[src/rtl/seq_mult_pkg.sv]
// -----------------------------------------------------------------------------
// seq_mult_pkg
// Shared definitions for the sequential shift-and-add multiplier:
//   - state_t and the IDLE/RUN/DONE state constants
//   - DEFAULT_WIDTH, the default operand width
//   - cnt_width(), the bit width of the iteration counter (ceil(log2(width)))
// -----------------------------------------------------------------------------
package seq_mult_pkg;

  typedef logic [1:0] state_t;

  localparam state_t ST_IDLE = 2'd0;
  localparam state_t ST_RUN  = 2'd1;
  localparam state_t ST_DONE = 2'd2;

  localparam int DEFAULT_WIDTH = 4;

  // ceil(log2(w)), never less than 1 so the counter always has a bit.
  function automatic int cnt_width(input int w);
    int n;
    n = 1;
    for (int i = 1; i < 32; i++) begin
      if ((1 << n) < w) n = n + 1;
    end
    return n;
  endfunction

endpackage

[src/rtl/seq_mult_unit_add_stage.sv]
// -----------------------------------------------------------------------------
// mult_add_stage
// Purely combinational PW-bit conditional adder used for one partial-product
// accumulation step.
// Ports:
//   acc_i    PW  current accumulator
//   addend_i PW  shifted multiplicand
//   en_i     1   current multiplier LSB; add only when set
//   sum_o    PW  next accumulator value (carry out is dropped; it cannot occur
//                because the full product always fits in PW bits)
// -----------------------------------------------------------------------------
module mult_add_stage #(
  parameter int PW = 8
) (
  input  logic [PW-1:0] acc_i,
  input  logic [PW-1:0] addend_i,
  input  logic          en_i,
  output logic [PW-1:0] sum_o
);

  always_comb begin
    sum_o = acc_i;
    if (en_i) sum_o = acc_i + addend_i;
  end

endmodule

[src/rtl/seq_mult_unit.sv]
// -----------------------------------------------------------------------------
// seq_mult_unit
// Sequential shift-and-add unsigned multiplier, one multiply at a time.
// A start is accepted in IDLE or DONE; the unit then spends WIDTH cycles in
// RUN (one partial product per cycle), pulses done for one cycle and holds p
// until the next result is produced.
//
// Handshake: start is sampled on every rising edge and accepted only when
// busy is low (state IDLE or DONE); a and b are captured on that same edge.
// start while busy is ignored. done is high for exactly one cycle, and p is
// valid in that cycle and stays valid until the next done.
//
// Ports:
//   clk    in   rising-edge clock
//   rst    in   asynchronous active-high reset
//   start  in   request a multiply
//   a      in   WIDTH    multiplicand
//   b      in   WIDTH    multiplier
//   busy   out  high while in RUN
//   done   out  one-cycle pulse, p valid
//   p      out  2*WIDTH  product
//
// Optional feature macro: SEQ_MULT_EARLY_TERM_EN
//   When defined, RUN also exits as soon as the shifted multiplier becomes
//   zero, so latency is max(1, highest set bit index of b + 1) cycles.
//
// The FSM state is held in state_q for external checkers.
// -----------------------------------------------------------------------------
module seq_mult_unit
  import seq_mult_pkg::*;
#(
  parameter int WIDTH = DEFAULT_WIDTH
) (
  input  logic               clk,
  input  logic               rst,
  input  logic               start,
  input  logic [WIDTH-1:0]   a,
  input  logic [WIDTH-1:0]   b,
  output logic               busy,
  output logic               done,
  output logic [2*WIDTH-1:0] p
);

  localparam int PW = 2 * WIDTH;
  localparam int CW = cnt_width(WIDTH);
  localparam logic [CW-1:0] CNT_LAST = CW'(WIDTH - 1);

  state_t          state_q, state_d;
  logic [PW-1:0]   mcand_q, mcand_d;
  logic [WIDTH-1:0] mplr_q, mplr_d;
  logic [PW-1:0]   acc_q, acc_d;
  logic [CW-1:0]   cnt_q, cnt_d;
  logic [PW-1:0]   p_q, p_d;

  logic [PW-1:0]   acc_sum;
  logic [WIDTH-1:0] mplr_shift;
  logic            run_last;

  mult_add_stage #(.PW(PW)) u_add (
    .acc_i    (acc_q),
    .addend_i (mcand_q),
    .en_i     (mplr_q[0]),
    .sum_o    (acc_sum)
  );

  assign mplr_shift = mplr_q >> 1;

`ifdef SEQ_MULT_EARLY_TERM_EN
  // No remaining multiplier bits means no further partial products to add.
  assign run_last = (cnt_q == CNT_LAST) || (mplr_shift == '0);
`else
  assign run_last = (cnt_q == CNT_LAST);
`endif

  always_comb begin
    state_d = state_q;
    mcand_d = mcand_q;
    mplr_d  = mplr_q;
    acc_d   = acc_q;
    cnt_d   = cnt_q;
    p_d     = p_q;

    case (state_q)
      ST_IDLE, ST_DONE: begin
        if (start) begin
          mcand_d = {{WIDTH{1'b0}}, a};
          mplr_d  = b;
          acc_d   = '0;
          cnt_d   = '0;
          state_d = ST_RUN;
        end else begin
          state_d = ST_IDLE;
        end
      end
      ST_RUN: begin
        acc_d   = acc_sum;
        mcand_d = mcand_q << 1;
        mplr_d  = mplr_shift;
        cnt_d   = cnt_q + CW'(1);
        if (run_last) begin
          // Publish the final sum on the exit edge so p lines up with done.
          p_d     = acc_sum;
          state_d = ST_DONE;
        end
      end
      default: state_d = ST_IDLE;
    endcase
  end

  always_ff @(posedge clk or posedge rst) begin
    if (rst) begin
      state_q <= ST_IDLE;
      mcand_q <= '0;
      mplr_q  <= '0;
      acc_q   <= '0;
      cnt_q   <= '0;
      p_q     <= '0;
    end else begin
      state_q <= state_d;
      mcand_q <= mcand_d;
      mplr_q  <= mplr_d;
      acc_q   <= acc_d;
      cnt_q   <= cnt_d;
      p_q     <= p_d;
    end
  end

  assign busy = (state_q == ST_RUN);
  assign done = (state_q == ST_DONE);
  assign p    = p_q;

endmodule

[config.mk]
export PLATFORM = asap7
export DESIGN_NAME = seq_mult_unit
export DESIGN_NICKNAME = d
export VERILOG_FILES = /design/src/rtl/seq_mult_pkg.sv /design/src/rtl/seq_mult_unit_add_stage.sv /design/src/rtl/seq_mult_unit.sv
export SDC_FILE = /design/constraint.sdc
export NUM_CORES = 1
export LEC_CHECK = 0
export BUFFER_PORTS_ARGS = -buffer_cell BUFx2_ASAP7_75t_R
export CAP_MARGIN = 20
export CORE_ASPECT_RATIO = 0.8
export CORE_UTILIZATION = 65
export CORNER = TC
export CTS_CLUSTER_SIZE = 20
export DETAILED_ROUTE_END_ITERATION = 10
export HOLD_SLACK_MARGIN = 3.0
export PLACE_DENSITY = 0.85
export SETUP_SLACK_MARGIN = 10.0
export SLEW_MARGIN = 20
export SYNTH_ARGS = -nofsm -noshare
export SYNTH_HDL_FRONTEND = slang
export SYNTH_HIERARCHICAL = 1
export SYNTH_MINIMUM_KEEP_SIZE = 0
export SYNTH_SLANG_ARGS = --single-unit
[constraint.sdc]
# times in ps, capacitances in fF
create_clock -name clk -period 687 [get_ports clk]
set_input_delay 68.7 -clock clk [delete_from_list [all_inputs] [get_ports clk]]
set_output_delay 68.7 -clock clk [all_outputs]
set_load 5 [all_outputs]
==> flow_summary.yaml, run 1 <==
place:
  post-place-ws_ps: 313
  dp_hpwl_um: 393
  port_buffers: 20
  placed_area_um2: 35.5
  place.gp.congestion: 0.519
yosys:
  synth_area_leaders: "DFFASRHQNx1, AO21x1, NAND2x1"
  synth-adder-area-share_pct: 2.63
  synth_seq_cells: 32
  synth_compound_area_share_pct: 21.9
  yosysWarnings: 33
  synth_xor_area_share_pct: 6.92
  netlist_instances: 246
  ys_seq_area_share_pct: 37.1
  yosys.area.top_type: "DFFASRHQNx1"
  syn-cell-area_um2: 32.7
  synth_area_per_cell_um2: 0.133
  netlist_top_cells_count: "INVx1, DFFASRHQNx1, AO21x1"
  synth_comb_area_leader: "compound AO/OA/AOI/OAI gates"
  yosys.area_share.simple_pct: 20.5
  async_reset_ff_share_pct: 100
  yosysUniqueCellTypes: 32
  synth_ff_type: "DFFASRHQNx1"
  yosysTopAreaCellShare_pct: 37.1
  synth.most_common_cell: "INVx1"
cells_and_area:
  num-nets-final: 305
  syn_to_final_growth_pct: 11.0
  num-fill-cells: 269
  layout-drive-gt1-share_pct: 36.4
  diodes: 0
  finalInstanceArea_um2: 36.2
die:
  die_y_um: 8.34
  pin_count: 21
  die_area_um2: 82.8
  start_util_pct: 66.7
  core_um2: 49.0
  rows: 23
  die_w_um: 9.93
power:
  leakagePower_nw: 25.6
  ir_worst_vdd_uv: 3790
  p_per_area_mw_per_mm2: 10200
cts:
  post-cts-setup-buffers: 0
  clk_pin_slew_ps: 31
  ctsHoldBuffers: 0
  cts-root-buf: "BUFx2"
  htreeDepth: 2
  clk_path_buf_depth: 2
  cts_made_buffers: 5
  clk_latency_ps: 51
  ctsResizeCount: 0
  cts_sinks: 32
  cts_tree: "built"
sta:
  rsz0062_at_grt: "false"
  finalSetupViolCount: 0
  setup_tns_ps: 0
  worst_slack_ps: 307
  timing.final.crit_period_ps: 380
  fmax_ghz: 2.63
  fin_worst_skew_ps: 4.38
  max_slew_margin_pct: 61.2
  tightest_slew_ps: 124
  period_share_pct: 55.4
  finalMaxSlewViolations: 0
  hold_viol_final: 0
grt:
  grt_pass1_wl_um: 933
  track_usage_pct: 8.74
  grt_max_degree: 35
  grt_overflow_total: 0
  grt_pass1_vias: 2100
run:
  drv_cap: 0
detailed_routing:
  routed_wl_um: 559
  via_count: 2315
  drc_errors: 0
  drtIter0Drc: 34
  routedWlPerCell_um: 1.64
  drtAntennaViolNets: 0
  viasPerCell: 6.81
  drtPass1Iterations: 3
setup_path:
  r2r_start: "mcand_q[0]"
  crit_fanout: 4
  critPathArrivalTime_ps: 426
  critPathLaunch: "mcand_q[0]"
  path_class: "flip-flop to flip-flop"
  endpoint_kind: "flip-flop"
  worstPathRequired_ps: 733
  cp-start-kind: "flip-flop"
status:
  status: "finished, final reports clean"
worst_hold_path:
  hp-class: "input port to async pin"
==> final cells by class <==
| cell class | count | area [µm²] | area share [%] |
|---|---|---|---|
| tie | 32 | 1.40 | 3.86 |
| clock buffer | 7 | 0.714 | 1.97 |
| tap | 46 | 1.34 | 3.70 |
| inverter | 36 | 1.71 | 4.71 |
| clock inverter | 1 | 0.0729 | 0.201 |
| multi-input combinational | 162 | 17.0 | 46.8 |
| timing repair buffer | 24 | 1.92 | 5.31 |
| sequential | 32 | 12.1 | 33.5 |
==> power breakdown <==
| part | switching, W | internal, W |
|---|---|---|
| clock network | 0.0000189 | 0.0000177 |
| registers | 0.0000144 | 0.0000858 |
| logic | 0.000121 | 0.000113 |
==> critical path: stages (launching register included) <==
cell,delay (ps)
DFFASRHQNx1,73
INVx1,24
AND2x2,27
FAx1,28
INVx1,14
MAJx2,28
MAJx2,31
MAJx2,31
OA211x2,32
AO221x1,34
OR2x2,24
AO32x1,29
==> metal layers <==
| metal | GRT usage (%) | wire (µm) | vias to the layer above | share of wire [%] |
|---|---|---|---|---|
| M7 | 0 | 0 | - | 0 |
| M2 | 21.3 | 218 | 1275 | 39 |
| M4 | 2.64 | 60 | 17 | 11 |
| M5 | 1.43 | 9 | 0 | 1.6 |
| M6 | 0 | 0 | 0 | 0 |
| M3 | 17.3 | 269 | 150 | 48 |
| M1 | - | - | 873 | - |
==> sequential cells by signal, summed over array words and instances (netlist names) <==
name,cells
cnt_q,2
mcand_q,8
p,8
state_q,2
acc_q,8
mplr_q,4
==> logic make-up after synthesis <==
group                    after synthesis
AO/OA/AOI/OAI                         70
adder cells (fa/ha/maj)                6
AND/OR/NAND/NOR                       72
other                                  1
flip-flops                            32
buffers and inverters                 51
XOR/XNOR                              14
==> cell usage in the layout (no fill, tap or decap) <==
cell type,instances
OA211x2,12
XNOR2x1,1
XNOR2x2,6
OR2x2,6
INVx3,2
NOR3x2,1
INVx8,1
NOR2x1,5
AO22x1,1
OAI21x1,3
AO32x1,5
BUFx8,2
OR4x1,9
MAJx2,5
AOI211x1,1
AND2x4,1
AND2x2,18
AO221x1,1
TIEHIx1,32
DFFASRHQNx1,32
BUFx6f,2
AND3x1,8
BUFx2,25
OA21x2,17
AO21x1,30
XOR2x2,7
OR3x1,2
BUFx3,2
FAx1,1
INVx1,34
NAND2x1,22
==> worst paths after layout <==
| kind | endpoint | slack, ps | depth (start not counted) |
|---|---|---|---|
| max | acc_q[6] | 307 | 11 |
| min in group clk | state_q[0] | 57 | 2 |
| min reg2reg | p[5] | 70 | 2 |
| max reg2reg | acc_q[6] | 307 | 11 |
| max in group asynchronous | mcand_q[2] | 608 | 3 |
| min | state_q[1] | 47 | 3 |
==> stage by stage <==
step	power, W	cells	utilization, %	hold WS [ps]
floorplan	0.000320	277	-	75.4
global placement	0.000330	330	71.8	71.5
detailed placement	0.000334	332	72.4	71.6
CTS	0.000370	340	74.0	49.8
global route	0.000384	340	74.0	49.0
finish	0.000371	340	74.0	47.4
Note: power is estimated with default switching activity, not from simulation.
==> run 2: changes to the inputs <==
--- a/config.mk
+++ b/config.mk
@@ -8,12 +8,12 @@
 export BUFFER_PORTS_ARGS = -buffer_cell BUFx2_ASAP7_75t_R
 export CAP_MARGIN = 20
 export CORE_ASPECT_RATIO = 0.8
-export CORE_UTILIZATION = 65
+export CORE_UTILIZATION = 60
 export CORNER = TC
 export CTS_CLUSTER_SIZE = 20
 export DETAILED_ROUTE_END_ITERATION = 10
 export HOLD_SLACK_MARGIN = 3.0
-export PLACE_DENSITY = 0.85
+export PLACE_DENSITY = 0.8
 export SETUP_SLACK_MARGIN = 10.0
 export SLEW_MARGIN = 20
 export SYNTH_ARGS = -nofsm -noshare
==> constraint.sdc (replaced) <==
# times in ps, capacitances in fF
create_clock -name clk -period 383 [get_ports clk]
set_input_delay 38.3 -clock clk [delete_from_list [all_inputs] [get_ports clk]]
set_output_delay 38.3 -clock clk [all_outputs]
set_load 5 [all_outputs]
==> flow_summary.yaml, run 2 (synthesis gave the netlist of run 1 again) <==
place:
  placed_area_um2: 35.8
  port_buffers: 20
  dp.cells: 339
  dp_hpwl_um: 406
  place.gp.congestion: 0.537
setup_path:
  r2r_cells: 11
  worstPathRequired_ps: 432
  rrSetupSlack_ps: 19
  critPathArrivalTime_ps: 413
  r2r-end: "acc_q[6]"
  cp-start-kind: "flip-flop"
  r2r_start: "mcand_q[0]"
  crit_fanout: 3
  path_class: "flip-flop to flip-flop"
  endpoint_kind: "flip-flop"
sta:
  fin_worst_skew_ps: 4.41
  fmax_ghz: 2.75
  finalSetupViolCount: 0
  setup_tns_ps: 0
  period_share_pct: 95.1
  rsz0062_at_grt: "false"
  finalMaxSlewViolations: 0
  hold_viol_final: 0
  timing.final.crit_period_ps: 364
  tightest_slew_ps: 162
  max_slew_margin_pct: 49.5
power:
  ir_worst_vdd_uv: 3850
  p_total_w: 0.000675
  p_per_area_mw_per_mm2: 18400
  leakagePower_nw: 25.9
cells_and_area:
  num-nets-final: 312
  num-fill-cells: 296
  finalInstanceArea_um2: 36.7
  diodes: 0
  syn_to_final_growth_pct: 12.5
  final_cell_mix: "INVx1, DFFASRHQNx1, TIEHIx1"
  layout-drive-gt1-share_pct: 38.2
  layout_commonest_cell: "INVx1"
  final_cells: 349
grt:
  grt_max_degree: 33
  track_usage_pct: 8.30
  grt_overflow_total: 0
  grt_pass1_vias: 2100
  grt_pass1_wl_um: 930
die:
  die_w_um: 10.2
  rows: 24
  die_area_um2: 88.1
  core_um2: 53.2
  die_y_um: 8.60
  start_util_pct: 61.4
  pin_count: 21
detailed_routing:
  routedWlPerCell_um: 1.63
  wl_m4_um: 52
  drc_errors: 0
  via_count: 2308
  m2Wirelength_um: 225
  drtPass1Iterations: 3
  drtIter0Drc: 39
  dr_wl_m3_um: 267
  drtAntennaViolNets: 0
  viasPerCell: 6.61
  routed_wl_um: 568
cts:
  cts_sinks: 32
  htreeDepth: 2
  cts_made_buffers: 5
  cts-root-buf: "BUFx2"
  ctsHoldBuffers: 0
  cts_tree: "built"
  clk_latency_ps: 53
  clk_path_buf_depth: 2
  clk_pin_slew_ps: 32
worst_hold_path:
  hp-class: "input port to async pin"
run:
  drv_cap: 0
status:
  status: "finished, final reports clean"
run 2: cell count changes in the layout (fill, tap and decap cells not counted):
cell    change
BUFx2       +1
BUFx3       +9
BUFx6f      -2
INVx1       -1
BUFx8       -2
BUFx10      +1
INVx2       +1
run 2: cell type report:
class | instances | area [µm²] | share of cell area [%]
multi-input cells | 162 | 17.0 | 46.2
flip-flops and latches | 32 | 12.1 | 33.0
repair buffers | 31 | 2.42 | 6.59
inverters | 36 | 1.72 | 4.68
well taps | 48 | 1.40 | 3.81
tie cells | 32 | 1.40 | 3.81
clock buffers | 7 | 0.642 | 1.75
clock inverters | 1 | 0.0729 | 0.198
run 2: through the flow:
stage	utilization (%)	hold WS (ps)	worst slack (ps)
after CTS	68.7	16.1	12.9
after detailed placement	67.4	72.4	20.2
after global routing	69.1	15.5	11.0
final	69.1	15.8	18.8
after floorplan	-	68.3	20.0
after global placement	67.4	71.7	26.3
run 2: layer usage:
layer	share of wire, %	GRT usage [%]
M7	0	0
M6	0	0
M5	3.9	3.26
M4	9.2	2.54
M3	47	15.2
M2	40	19.7
run 2: worst max path at each step:
stage	start	to	slack [ps]	cells after the start
4_1_cts	mcand_q[0]	acc_q[6]	13	11
5_1_grt	mcand_q[0]	acc_q[6]	11	11
6_report	mcand_q[0]	acc_q[6]	19	11
3_5_place_dp	mcand_q[0]	acc_q[6]	20	11
2_1_floorplan	mcand_q[0]	acc_q[6]	20	11
3_3_place_gp	mcand_q[0]	acc_q[6]	26	11
run 2: power by group:
part	switching [W]	internal [W]	total (W)	leakage, nW
combinational	0.000216	0.000213	0.000429	19.8
clock	0.0000356	0.0000278	0.0000634	0.793
sequential	0.0000284	0.000154	0.000182	5.35
run 2: timing repair:
item,4_1_cts,5_1_grt
setup buffers,0,2
setup endpoints to repair,0,2
gates resized for setup,0,1
run 2: critical path: stages, from the launching register on:
cell         delay, ps
DFFASRHQNx1         68
INVx2               13
AND2x2              22
FAx1                30
INVx1               16
MAJx2               29
MAJx2               31
MAJx2               31
OA211x2             32
AO221x1             35
OR2x2               24
AO32x1              29
==> run 3: changes to the inputs <==
--- a/config.mk
+++ b/config.mk
@@ -8,12 +8,12 @@
 export BUFFER_PORTS_ARGS = -buffer_cell BUFx2_ASAP7_75t_R
 export CAP_MARGIN = 20
 export CORE_ASPECT_RATIO = 0.8
-export CORE_UTILIZATION = 60
+export CORE_UTILIZATION = 54
 export CORNER = TC
 export CTS_CLUSTER_SIZE = 20
 export DETAILED_ROUTE_END_ITERATION = 10
 export HOLD_SLACK_MARGIN = 3.0
-export PLACE_DENSITY = 0.8
+export PLACE_DENSITY = 0.76
 export SETUP_SLACK_MARGIN = 10.0
 export SLEW_MARGIN = 20
 export SYNTH_ARGS = -nofsm -noshare
==> constraint.sdc (replaced) <==
# times in ps, capacitances in fF
create_clock -name clk -period 325 [get_ports clk]
set_input_delay 16.25 -clock clk [delete_from_list [all_inputs] [get_ports clk]]
set_output_delay 16.25 -clock clk [all_outputs]
set_load 5 [all_outputs]
==> flow_summary.yaml, run 3 (synthesis gave the netlist of run 1 again) <==
status:
  status: "complete, but fails checks"
  violations: "negative setup slack"
cells_and_area:
  diodes: 0
  syn_to_final_growth_pct: 17.1
  num-nets-final: 328
  num-fill-cells: 305
  final_cell_mix: "DFFASRHQNx1, TIEHIx1, INVx1, BUFx2, AO21x1"
  layout-drive-gt1-share_pct: 42.6
  finalInstanceArea_um2: 38.3
place:
  placed_area_um2: 37.1
  dp_hpwl_um: 432
  place.gp.congestion: 0.527
  port_buffers: 20
cts:
  cts_made_buffers: 5
  cts-root-buf: "BUFx2"
  clk_pin_slew_ps: 33
  cts_tree: "built"
  clk_latency_ps: 52
  cts_sinks: 32
  htreeDepth: 2
  clk_path_buf_depth: 2
setup_path:
  r2r_cells: 11
  r2r_start: "mcand_q[0]"
  cp-start-kind: "flip-flop"
  endpoint_kind: "flip-flop"
  crit_fanout: 2
  critPathArrivalTime_ps: 399
  rrSetupSlack_ps: -26
  worstPathRequired_ps: 373
  critPathLaunch: "mcand_q[0]"
  path_class: "flip-flop to flip-flop"
  r2r-end: "acc_q[6]"
  crit_end: "acc_q[6]"
detailed_routing:
  viasPerCell: 6.51
  drtAntennaViolNets: 0
  drtIter0Drc: 34
  routed.top_layer: "M5"
  drc_errors: 0
  m2Wirelength_um: 236
  routed_wl_um: 620
  dr_wl_m3_um: 303
  wl_m4_um: 61
  via_count: 2391
  drtPass1Iterations: 4
  routedWlPerCell_um: 1.69
die:
  die_y_um: 8.96
  core_um2: 58.3
  start_util_pct: 56.0
  rows: 25
  die_w_um: 10.7
  pin_count: 21
  die_area_um2: 95.8
worst_hold_path:
  hp-class: "input port to async pin"
sta:
  period_share_pct: 108
  rsz0062_at_grt: "true"
  finalSetupViolCount: 7
  tightest_slew_ps: 131
  max_slew_margin_pct: 58.9
  hold_slack_ps: 11.7
  hold_viol_final: 0
  fmax_ghz: 2.85
  timing.final.crit_period_ps: 351
  setup_tns_ps: -86.9
  worst_slack_ps: -26.1
  fin_worst_skew_ps: 4.89
  finalMaxSlewViolations: 0
grt:
  grt_pass1_vias: 2199
  grt_overflow_total: 0
  grt_max_degree: 33
  grt_pass1_wl_um: 1010
  track_usage_pct: 8.44
power:
  ir_worst_vdd_uv: 6000
  p_total_w: 0.000826
  p_per_area_mw_per_mm2: 21600
  leakagePower_nw: 28.1
run:
  drv_cap: 0
==> run 3: cell types whose count changed in the layout (fill, tap and decap cells not counted), sizes merged <==
cell,change
BUF,+16
==> run 3: worst min-delay path by stage <==
stage               slack [ps]  depth (start not counted)    endpoint
floorplan                   46                          3  mcand_q[0]
global placement            57                          3        p[7]
detailed placement          58                          3        p[7]
CTS                         12                          4   mplr_q[1]
global route                12                          4   mplr_q[1]
finish                      12                          4        p[1]
==> run 3: per-stage QoR <==
stage          utilization (%)  cells  worst slack [ps]
3_5_place_dp              63.6    353             -27.6
5_1_grt                   65.6    367             -35.3
4_1_cts                   65.6    367             -28.2
2_1_floorplan                -    277             -30.6
6_report                  65.6    367             -26.1
3_3_place_gp              63.6    353             -20.1
==> run 3: area by class of cell <==
type | instances | area (µm²) | area share [%]
clock buffers | 7 | 0.642 | 1.68
inverters | 36 | 1.76 | 4.61
repair buffers | 47 | 3.76 | 9.83
clock inverters | 1 | 0.0729 | 0.191
tie cells | 32 | 1.40 | 3.66
flip-flops and latches | 32 | 12.1 | 31.7
multi-input cells | 162 | 17.0 | 44.5
well taps | 50 | 1.46 | 3.81
==> run 3: worst max-delay path, cell delays in order (launching register included) <==
cell and delay (ps):
DFFASRHQNx1 68, INVx2 12, AND2x4 20, FAx1 26
INVx1 14, MAJx2 28, MAJx2 30, MAJx2 28
OA211x2 32, AO221x1 36, OR2x2 25, AO32x1 27
==> run 3: timing repair <==
action | CTS | global route
setup endpoints to repair | 10 | 11
endpoints found under the hold margin | 35 | 0
setup buffers | 2 | 1
pin swaps | 6 | 4
gates resized for setup | 0 | 1
hold buffers | 4 | 0
==> run 3: where the power goes <==
part           internal (W)  switching (W)  total (W)
registers          0.000181      0.0000291   0.000210
clock network     0.0000327      0.0000424  0.0000752
logic              0.000272       0.000268   0.000540
==> run 3: layer usage <==
layer	track usage, %	vias to the layer above
M1	-	920
M2	19.6	1322
M3	16.6	131
M4	2.58	18
M5	2.32	0
M6	0	0
M7	0	-
